$ cat src/rtl/comp_eq.sv
// Equality / magnitude comparator: combinational equal flag and XOR difference, registered
// eq/lt/gt with valid, saturating equal-hit counter and sticky mismatch. Option: COMP_SIGNED_EN.
module comp_eq #(
  parameter int width = 8
) (
  input  logic             clk_i,
  input  logic             rst_i,
  input  logic [width-1:0] a_i,
  input  logic [width-1:0] b_i,
  output logic             equal_o,
  output logic [width-1:0] diff_o,
  input  logic             valid_i,
  input  logic             clr_i,
`ifdef COMP_SIGNED_EN
  input  logic             signed_i,
`endif
  output logic             valid_o,
  output logic             eq_q_o,
  output logic             lt_q_o,
  output logic             gt_q_o,
  output logic [15:0]      eq_cnt_o,
  output logic             mismatch_o
);

  // valid_i is a sample request with no back-pressure: every cycle it is high is accepted,
  // and valid_o qualifies eq/lt/gt_q_o exactly one cycle later.

  localparam logic [width-1:0] msb_mask = width'(1) << (width - 1);

  logic             sgn_sel;
  logic [width-1:0] a_k;
  logic [width-1:0] b_k;
  logic             lt_c;
  logic             gt_c;

`ifdef COMP_SIGNED_EN
  assign sgn_sel = signed_i;
`else
  assign sgn_sel = 1'b0;
`endif

  assign diff_o  = a_i ^ b_i;
  assign equal_o = (a_i == b_i);

  // Inverting the sign bit maps two's-complement order onto unsigned order.
  assign a_k  = sgn_sel ? (a_i ^ msb_mask) : a_i;
  assign b_k  = sgn_sel ? (b_i ^ msb_mask) : b_i;
  assign lt_c = (a_k < b_k);
  assign gt_c = (a_k > b_k);

  always_ff @(posedge clk_i) begin
    if (rst_i) begin
      valid_o <= 1'b0;
      eq_q_o  <= 1'b0;
      lt_q_o  <= 1'b0;
      gt_q_o  <= 1'b0;
    end else begin
      valid_o <= valid_i;
      if (valid_i) begin
        eq_q_o <= equal_o;
        lt_q_o <= lt_c;
        gt_q_o <= gt_c;
      end
    end
  end

  // Clear overrides a same-cycle sample for the counter and sticky flag only.
  always_ff @(posedge clk_i) begin
    if (rst_i || clr_i) begin
      eq_cnt_o   <= 16'h0000;
      mismatch_o <= 1'b0;
    end else if (valid_i) begin
      if (equal_o && (eq_cnt_o != 16'hFFFF))
        eq_cnt_o <= eq_cnt_o + 16'd1;
      if (!equal_o)
        mismatch_o <= 1'b1;
    end
  end

endmodule

$ cat config.mk
export PLATFORM = asap7
export DESIGN_NAME = comp_eq
export DESIGN_NICKNAME = d
export VERILOG_FILES = /design/src/rtl/comp_eq.sv
export SDC_FILE = /design/constraint.sdc
export NUM_CORES = 1
export LEC_CHECK = 0
export ABC_CLOCK_PERIOD_IN_PS = 420
export BUFFER_PORTS_ARGS = -buffer_cell BUFx2_ASAP7_75t_R
export CAP_MARGIN = 10
export CORE_UTILIZATION = 47
export CORNER = TC
export DETAILED_ROUTE_END_ITERATION = 12
export PLACE_DENSITY = 0.81
export SYNTH_ARGS = -nofsm -noshare
export SYNTH_HDL_FRONTEND = slang
export SYNTH_SLANG_ARGS = --single-unit
export TNS_END_PERCENT = 50
$ cat constraint.sdc
# times in ps, capacitances in fF
create_clock -name clk_i -period 420 [get_ports clk_i]
set_input_delay 21 -clock clk_i [delete_from_list [all_inputs] [get_ports clk_i]]
set_output_delay 21 -clock clk_i [all_outputs]
set_load 0.5 [all_outputs]
==> flow_summary.json, run 1 <==
{
  "cts.path.max_buffers": 2,
  "netSwitchingPower_w": 0.0000261,
  "max_freq_ghz": 2.84,
  "setup_viol": 0,
  "cap_viol_max_count": 0,
  "cp_max_fo": 7,
  "die_height_um": 8.15,
  "p_comb_frac": 0.198,
  "timing.slew.headroom": 0.638,
  "synth-seq-cells": 21,
  "gr-total-overflow": 0,
  "netlist_area_um2": 17.8,
  "total_length_of_routed_wires_um": 340,
  "drc": 0,
  "post-synth-top-area-cell": "DFFHQNx1",
  "hold_class": "primary input to flip-flop",
  "insertedDiodeCount": 0,
  "post-place-cells": 239,
  "report.final.hold_viol_count": 0,
  "grt_max_degree": 18,
  "yosys.cell_count.top_type": "INVx1",
  "synth.cells.most_frequent": "33 x INVx1, 21 x DFFHQNx1, 13 x OR4x1",
  "utilization": 0.630,
  "layout-area-overhead-vs-synth_pct": 28.5,
  "endpoint_kind": "flip-flop",
  "multi_input_area_um2": 9.96,
  "yosysTopAreaCellShare": 0.345,
  "mappedNetlistNets": 169,
  "cts.clk_slew.worst_paths_ps": 33,
  "final_cells": 245,
  "cp-start-kind": "flip-flop",
  "routedWlPerCell_um": 1.39,
  "synth.yosys.seq_area_share": 0.345,
  "clkSinkCount": 21,
  "power.sequential.fraction": 0.557,
  "worst_ep_required_time_ps": 455,
  "place_congestion": 0.505,
  "die-area_um2": 66.4,
  "drt_pre_antenna_iters": 2,
  "switching_share": 0.243,
  "peakVddDrop_mv": 1.31,
  "status": "finished clean",
  "clk-insertion-delay-late_ps": 46,
  "critical_path_arrival_ps": 387,
  "timing.hold.ws_ps": 3.12,
  "core_region_area_um2": 36.2,
  "all_layer_gr_usage": 0.0665,
  "synthArstFlopShare": 0,
  "grt_setup_unrepaired": "false",
  "fin_crit_ps": 352,
  "power_per_cell_area_nw_per_um2": 4710,
  "h-tree-depth": 1,
  "slew_viol_final": 0,
  "via_count_of_the_first_global_routing_pass": 1454,
  "post_synth_inst_count": 149,
  "total_neg_setup_slack_ps": 0,
  "start_util": 0.490,
  "antenna_violating_nets_post_route": 0,
  "max_slew.worst_pin.slew_ps": 116,
  "finalCritPeriodShare": 0.838,
  "path_class": "flip-flop to flip-flop",
  "tritoncts.num_buffers": 3,
  "cts-root-buf": "BUFx2",
  "nNetsFinal": 222,
  "global_route_wire_length_before_repair_um": 587,
  "internal_power_w": 0.0000814,
  "drive_above_1_share": 0.418,
  "number_of_vias_per_cell": 5.71,
  "post-dp-hpwl_um": 284,
  "via_count": 1398,
  "synth.yosys.warnings": 1,
  "worst_clock_skew_ps": 3.68,
  "dieWidth_um": 8.15,
  "pin_count": 50,
  "final.fill_count": 201,
  "std_cell_rows": 22,
  "port_buffers": 49,
  "synth.top_cells.by_area": "DFFHQNx1 34%, INVx1 8.1%, OR4x1 7.5%",
  "regArea_um2": 6.12,
  "tritoncts": "done",
  "yosys_cell_types": 27,
  "cellLeakagePower_nw": 19.7,
  "syn_avg_cell_area_um2": 0.119,
  "clock_network_fraction_of_total_power": 0.246,
  "synth_top_flop_cell": "DFFHQNx1",
  "drt_first_iter_violations": 30
}
## layer usage
metal / track usage / wire length, um / part of all wire
M7: 0 / 0 / 0
M6: 0 / 0 / 0
M5: 0.0403 / 27 / 0.079
M4: 0.0260 / 33 / 0.097
M3: 0.138 / 163 / 0.48
M2: 0.122 / 116 / 0.34
## timing repair
action,4_1_cts,5_1_grt
hold buffers,2,0
setup buffers,0,0
resized for setup,0,0
hold endpoints to repair,3,0
## cell type report
cell class / instances / area share
multi-input cells: 92 / 0.436
repair buffers: 51 / 0.163
clock buffers: 4 / 0.0128
inverters: 33 / 0.0633
well taps: 44 / 0.0562
flip-flops and latches: 21 / 0.268
## worst paths after layout
path	to	depth (start not counted)	startpoint	slack (ps)
min	eq_q_o	3	rst_i	3
max	eq_cnt_o[13]	6	eq_cnt_o[3]	68
max reg2reg	eq_cnt_o[13]	6	eq_cnt_o[3]	68
min reg2reg	eq_cnt_o[15]	1	eq_cnt_o[15]	58
## kinds of logic (layout without fill, tap and decap cells)
family	Yosys count	after routing	synth area share
XOR/XNOR	10	10	0.0911
AND/OR/NAND/NOR	65	65	0.350
AO/OA/AOI/OAI	15	15	0.105
buffers and inverters	36	88	0.0944
adder cells (fa/ha/maj)	2	2	0.0148
flip-flops	21	21	0.345
## power groups by stage
stage	Clock [W]	Sequential [W]	Combinational, W
floorplan	0	0.0000625	0.0000121
CTS	0.0000274	0.0000598	0.0000214
global route	0.0000285	0.0000599	0.0000224
global placement	0	0.0000625	0.0000208
detailed placement	0	0.0000625	0.0000211
finish	0.0000264	0.0000599	0.0000213
## worst max-delay path, stage by stage (launching register included)
cell	delay [ps]
DFFHQNx1	73
OR5x1	62
OR5x1	73
OR4x1	48
OR4x1	47
XNOR2x1	17
AND2x4	20
## stage by stage
| stage | total power, W | area [um^2] | worst slack [ps] |
|---|---|---|---|
| 3_3_place_gp | 0.0000833 | 22.4 | 74.7 |
| 2_1_floorplan | 0.0000746 | 17.8 | 87.8 |
| 5_1_grt | 0.000111 | 22.8 | 57.6 |
| 3_5_place_dp | 0.0000836 | 22.4 | 70.5 |
| 6_report | 0.000108 | 22.8 | 68.1 |
| 4_1_cts | 0.000109 | 22.8 | 69.3 |
## sequential cells by signal, summed over array words and instances (netlist names)
name,cells
eq_cnt_o,16
eq_q_o,1
gt_q_o,1
lt_q_o,1
mismatch_o,1
valid_o,1
## cells in the final DEF, fill, tap and decap left out, types with 2 or more instances in the layout
cell type	n
AND2x2	7
AND3x1	11
BUFx2	55
DFFHQNx1	21
INVx1	33
MAJx2	2
NAND2x1	9
NOR2x1	4
NOR3x1	2
OA211x2	3
OA21x2	3
OAI21x1	4
OR2x2	3
OR3x1	10
OR4x1	13
OR5x1	4
XOR2x2	8
(Power assumes the default switching activity.)
==> run 2, diff against run 1 <==
ABC_CLOCK_PERIOD_IN_PS = 290   (was 420)
CORE_UTILIZATION = 45   (was 47)
clock period = 290 ps   (was 420 ps; I/O delays follow)
==> flow_summary.json, run 2 (same netlist as run 1, synthesis figures left out) <==
{
  "largest_reg_flops": 16,
  "post-dp-hpwl_um": 314,
  "clock_network_fraction_of_total_power": 0.247,
  "setup_viol": 4,
  "m3RoutedLength_um": 191,
  "power_total_w": 0.000158,
  "switching_share": 0.248,
  "placement.setup.worst_slack_ps": -21.0,
  "slowest_stage": "DFFHQNx1",
  "worst_clock_skew_ps": 4.40,
  "port_buffers": 49,
  "drt_pre_antenna_iters": 3,
  "tritoncts.num_buffers": 3,
  "max_slew.worst_pin.slew_ps": 116,
  "total_neg_setup_slack_ps": -14.5,
  "power_per_cell_area_nw_per_um2": 6310,
  "top_register": "eq_cnt_o",
  "peakVddDrop_mv": 2.11,
  "biggest_cell_delay_along_the_critical_path_ps": 58,
  "die_height_um": 8.28,
  "pin_count": 50,
  "place_congestion": 0.500,
  "finalCritPeriodShare": 1.02,
  "timing.slew.headroom": 0.637,
  "h-tree-depth": 1,
  "layout.cells.most_common_list": "57 x BUFx2, 33 x INVx1, 23 x BUFx3, 21 x DFFHQNx1, 13 x OR4x1",
  "nNetsFinal": 248,
  "cts.path.max_buffers": 2,
  "status": "finished with violations",
  "hold_class": "primary input to flip-flop",
  "insertedDiodeCount": 0,
  "post-route-worst-setup-slack_ps": -6.10,
  "path_class": "flip-flop to flip-flop",
  "layout.cells.most_common": "BUFx2",
  "via_count_of_the_first_global_routing_pass": 1547,
  "layout-area-overhead-vs-synth_pct": 41.5,
  "clkSinkCount": 21,
  "fin_crit_ps": 296,
  "dieWidth_um": 8.28,
  "path_buf_inv": 1,
  "netSwitchingPower_w": 0.0000393,
  "cts-root-buf": "BUFx2",
  "internal_power_w": 0.000119,
  "core_region_area_um2": 36.9,
  "timing.critical_path.mode_cell": "OR5x1",
  "tritoncts": "done",
  "start_util": 0.481,
  "worst_ep_required_time_ps": 326,
  "report.final.hold_viol_count": 0,
  "cp-start-kind": "flip-flop",
  "antenna_violating_nets_post_route": 0,
  "grt_setup_unrepaired": "true",
  "number_of_vias_per_cell": 5.77,
  "total_length_of_routed_wires_um": 379,
  "max_freq_ghz": 3.38,
  "std_cell_rows": 22,
  "p_comb_frac": 0.206,
  "drc": 0,
  "wl_m4_um": 36,
  "cellLeakagePower_nw": 24.7,
  "cpLargestDelayFamily": "simple AND/OR/NAND/NOR gates",
  "slew_viol_final": 0,
  "endpoint_kind": "flip-flop",
  "utilization": 0.681,
  "cp_max_fo": 3,
  "power.sequential.fraction": 0.547,
  "drive_above_1_share": 0.485,
  "gr-total-overflow": 0,
  "worstPathCellList": "OR5x1, OR5x1, BUFx3, OR4x1, XNOR2x2, AND2x2",
  "routedWlPerCell_um": 1.40,
  "grt_max_degree": 18,
  "m2Wirelength_um": 125,
  "critical_path_arrival_ps": 332,
  "cap_viol_max_count": 0,
  "cts.clk_slew.worst_paths_ps": 34,
  "global_route_wire_length_before_repair_um": 623,
  "via_count": 1564,
  "drt_first_iter_violations": 28,
  "die-area_um2": 68.6,
  "all_layer_gr_usage": 0.0699,
  "clk-insertion-delay-late_ps": 47,
  "violations": "negative setup slack"
}
run 2: changes by cell type in the layout (fill, tap and decap cells not counted):
cell | previous run | this run
BUFx3 | 0 | 23
BUFx6f | 0 | 1
BUFx2 | 55 | 57
run 2: stage by stage:
stage               cell area, um^2  instances  hold slack, ps
global placement               24.2        260            35.1
finish                         25.1        271            9.31
detailed placement             24.2        260            36.9
global route                   25.1        271            9.13
floorplan                      17.8        149            11.7
CTS                            25.1        271            7.81
run 2: final cells by class:
class                   instances  area, um^2
well taps                      44        1.28
repair buffers                 77        6.02
inverters                      33        1.44
multi-input cells              92        9.96
flip-flops and latches         21        6.12
clock buffers                   4       0.292
fillers                       201        11.8
run 2: power groups by stage:
stage / clock, W / combinational, W / sequential [W]
after global placement: 0 / 0.0000314 / 0.0000905
after detailed placement: 0 / 0.0000319 / 0.0000905
after floorplan: 0 / 0.0000176 / 0.0000904
after global routing: 0.0000419 / 0.0000340 / 0.0000867
after CTS: 0.0000401 / 0.0000327 / 0.0000867
final: 0.0000392 / 0.0000326 / 0.0000867
run 2: worst reg2reg max path, stage by stage (launching register included):
cell and delay (ps):
DFFHQNx1 58, OR5x1 54, OR5x1 52, BUFx3 27, OR4x1 43, XNOR2x2 33
AND2x2 19
run 2: final timing paths:
check | from | slack [ps] | endpoint | depth (start not counted)
max | eq_cnt_o[3] | -6 | eq_cnt_o[10] | 6
min | valid_i | 9 | valid_o | 3
max reg2reg | eq_cnt_o[3] | -6 | eq_cnt_o[10] | 6
min reg2reg | eq_cnt_o[15] | 57 | eq_cnt_o[15] | 1
run 2: repair_timing:
item | in CTS | in global routing
resized for setup | 2 | 0
hold endpoints to repair | 3 | 0
setup buffers | 3 | 0
pin swaps | 9 | 3
setup endpoints to repair | 7 | 9
hold buffers | 4 | 0
run 2: per-layer routing:
metal,share of wire,vias up,track usage
M3,0.50,89,0.151
M6,0,0,0
M2,0.33,790,0.125
M4,0.095,33,0.0268
M7,0,-,0
M5,0.066,0,0.0377
M1,-,652,-
==> run 3, diff against run 2 <==
ABC_CLOCK_PERIOD_IN_PS = not set   (was 290)
CORE_ASPECT_RATIO = 0.5   (was not set)
clock period = 260 ps   (was 290 ps; I/O delays follow)
==> flow_summary.json, run 3 (same netlist as run 1, synthesis figures left out) <==
{
  "status": "finished with violations",
  "violations": "negative setup slack",
  "netSwitchingPower_w": 0.0000453,
  "slew_viol_final": 0,
  "worstReg2RegStart": "eq_cnt_o[4]",
  "std_cell_rows": 16,
  "top_register": "eq_cnt_o",
  "worst_ep_required_time_ps": 296,
  "power.sequential.fraction": 0.537,
  "via_count": 1633,
  "power_per_cell_area_nw_per_um2": 6950,
  "internal_power_w": 0.000135,
  "h-tree-depth": 1,
  "clock_network_fraction_of_total_power": 0.248,
  "cts-root-buf": "BUFx2",
  "antenna_violating_nets_post_route": 0,
  "hold_class": "primary input to flip-flop",
  "cts.clk_slew.worst_paths_ps": 37,
  "drt_first_iter_violations": 33,
  "insertedDiodeCount": 0,
  "cts.path.max_buffers": 2,
  "cap_viol_max_count": 0,
  "critical_path_arrival_ps": 346,
  "tritoncts": "done",
  "min_delay_src": "valid_i",
  "m3RoutedLength_um": 202,
  "max_freq_ghz": 3.23,
  "finalCritPeriodShare": 1.19,
  "max_slew.worst_pin.slew_ps": 119,
  "p_comb_frac": 0.214,
  "pin_count": 50,
  "reg2reg_to": "eq_cnt_o[13]",
  "worst_clock_skew_ps": 5.33,
  "wl_m4_um": 35,
  "grt_setup_unrepaired": "true",
  "drive_above_1_share": 0.508,
  "total_neg_setup_slack_ps": -488,
  "cellLeakagePower_nw": 27.0,
  "placement.setup.worst_slack_ps": -46.9,
  "nNetsFinal": 259,
  "largest_reg_flops": 16,
  "dieWidth_um": 10.9,
  "timing.hold.ws_ps": 6.15,
  "worst_hold_path_cells": 3,
  "number_of_vias_per_cell": 6.05,
  "drt_pre_antenna_iters": 2,
  "worstPathCellList": "OR5x1, OR5x1, OR4x1, OR4x1, XNOR2x1, AND2x4",
  "worst_r2r_path_depth": 6,
  "die_height_um": 6.44,
  "drc": 0,
  "layout.cells.most_common": "BUFx2",
  "peakVddDrop_mv": 2.71,
  "path_class": "flip-flop to flip-flop",
  "via_count_of_the_first_global_routing_pass": 1642,
  "die-area_um2": 70.1,
  "grt_max_degree": 18,
  "core_region_area_um2": 38.3,
  "setup_viol": 16,
  "port_buffers": 49,
  "fin_crit_ps": 309,
  "endpoint_kind": "flip-flop",
  "gr-total-overflow": 0,
  "final.fill_count": 214,
  "m2Wirelength_um": 135,
  "path_buf_inv": 0,
  "post-dp-hpwl_um": 319,
  "slowest_stage": "DFFHQNx1",
  "post-place-cells": 257,
  "cpLargestDelayFamily": "simple AND/OR/NAND/NOR gates",
  "final_cells": 270,
  "all_layer_gr_usage": 0.0716,
  "routedWlPerCell_um": 1.46,
  "clkSinkCount": 21,
  "start_util": 0.464,
  "clk-insertion-delay-late_ps": 49,
  "timing.slew.headroom": 0.630,
  "post-route-worst-setup-slack_ps": -49.4,
  "cp-start-kind": "flip-flop",
  "global_route_wire_length_before_repair_um": 662,
  "place_congestion": 0.567,
  "layout-area-overhead-vs-synth_pct": 45.7,
  "layout.cells.most_common_list": "57 x BUFx2, 33 x INVx1, 33 x BUFx3, 21 x DFFHQNx1, 13 x OR4x1",
  "tritoncts.num_buffers": 3,
  "switching_share": 0.252,
  "report.final.hold_viol_count": 0,
  "total_length_of_routed_wires_um": 395,
  "min_delay_endpoint": "valid_o",
  "reg2reg_setup_slack_ps": -49,
  "cp_max_fo": 4,
  "biggest_cell_delay_along_the_critical_path_ps": 60
}
==> run 3: what timing repair did <==
action,4_1_cts,5_1_grt
setup buffers,2,3
pin swaps,19,7
resized for setup,1,1
endpoints found under the setup margin,16,16
hold buffers,4,0
endpoints found under the hold margin,3,0
==> run 3: layer usage <==
| metal | part of all wire | GRT usage | up-vias |
|---|---|---|---|
| M7 | 0 | 0 | - |
| M4 | 0.089 | 0.0282 | 29 |
| M1 | - | - | 674 |
| M6 | 0 | 0 | 0 |
| M3 | 0.51 | 0.162 | 89 |
| M2 | 0.34 | 0.123 | 841 |
| M5 | 0.056 | 0.0354 | 0 |
==> run 3: worst max-delay path by stage <==
stage | end | cells past startpoint | slack (ps) | from
floorplan | eq_cnt_o[13] | 7 | -63 | eq_cnt_o[0]
global placement | eq_cnt_o[13] | 6 | -39 | eq_cnt_o[4]
detailed placement | eq_cnt_o[13] | 6 | -47 | eq_cnt_o[4]
global route | eq_cnt_o[13] | 6 | -53 | eq_cnt_o[4]
finish | eq_cnt_o[13] | 6 | -49 | eq_cnt_o[4]
CTS | eq_cnt_o[13] | 6 | -46 | eq_cnt_o[4]
==> run 3: area by class of cell <==
class / count / area [um^2] / area share
Multi-Input combinational cell: 92 / 10.0 / 0.388
Timing Repair Buffer: 88 / 7.04 / 0.272
Sequential cell: 21 / 6.12 / 0.237
Inverter: 33 / 1.44 / 0.0558
Tap cell: 32 / 0.933 / 0.0361
Clock buffer: 4 / 0.292 / 0.0113
==> run 3: power by group through the flow <==
stage | clock (W) | sequential, W | combinational (W)
3_3_place_gp | 0 | 0.000101 | 0.0000371
2_1_floorplan | 0 | 0.000101 | 0.0000196
6_report | 0.0000447 | 0.0000967 | 0.0000385
4_1_cts | 0.0000445 | 0.0000967 | 0.0000388
5_1_grt | 0.0000473 | 0.0000967 | 0.0000403
3_5_place_dp | 0 | 0.000101 | 0.0000379
==> run 3: through the flow <==
stage,total power [W],util,cell area [um^2]
floorplan,0.000121,-,17.8
global placement,0.000138,0.646,24.7
detailed placement,0.000139,0.646,24.7
CTS,0.000180,0.668,25.6
global route,0.000184,0.676,25.9
finish,0.000180,0.676,25.9
==> run 3: worst register-to-register path, stage by stage (launching register included) <==
cell,delay [ps]
DFFHQNx1,60
OR5x1,55
OR5x1,56
OR4x1,45
OR4x1,43
XNOR2x1,17
AND2x4,21
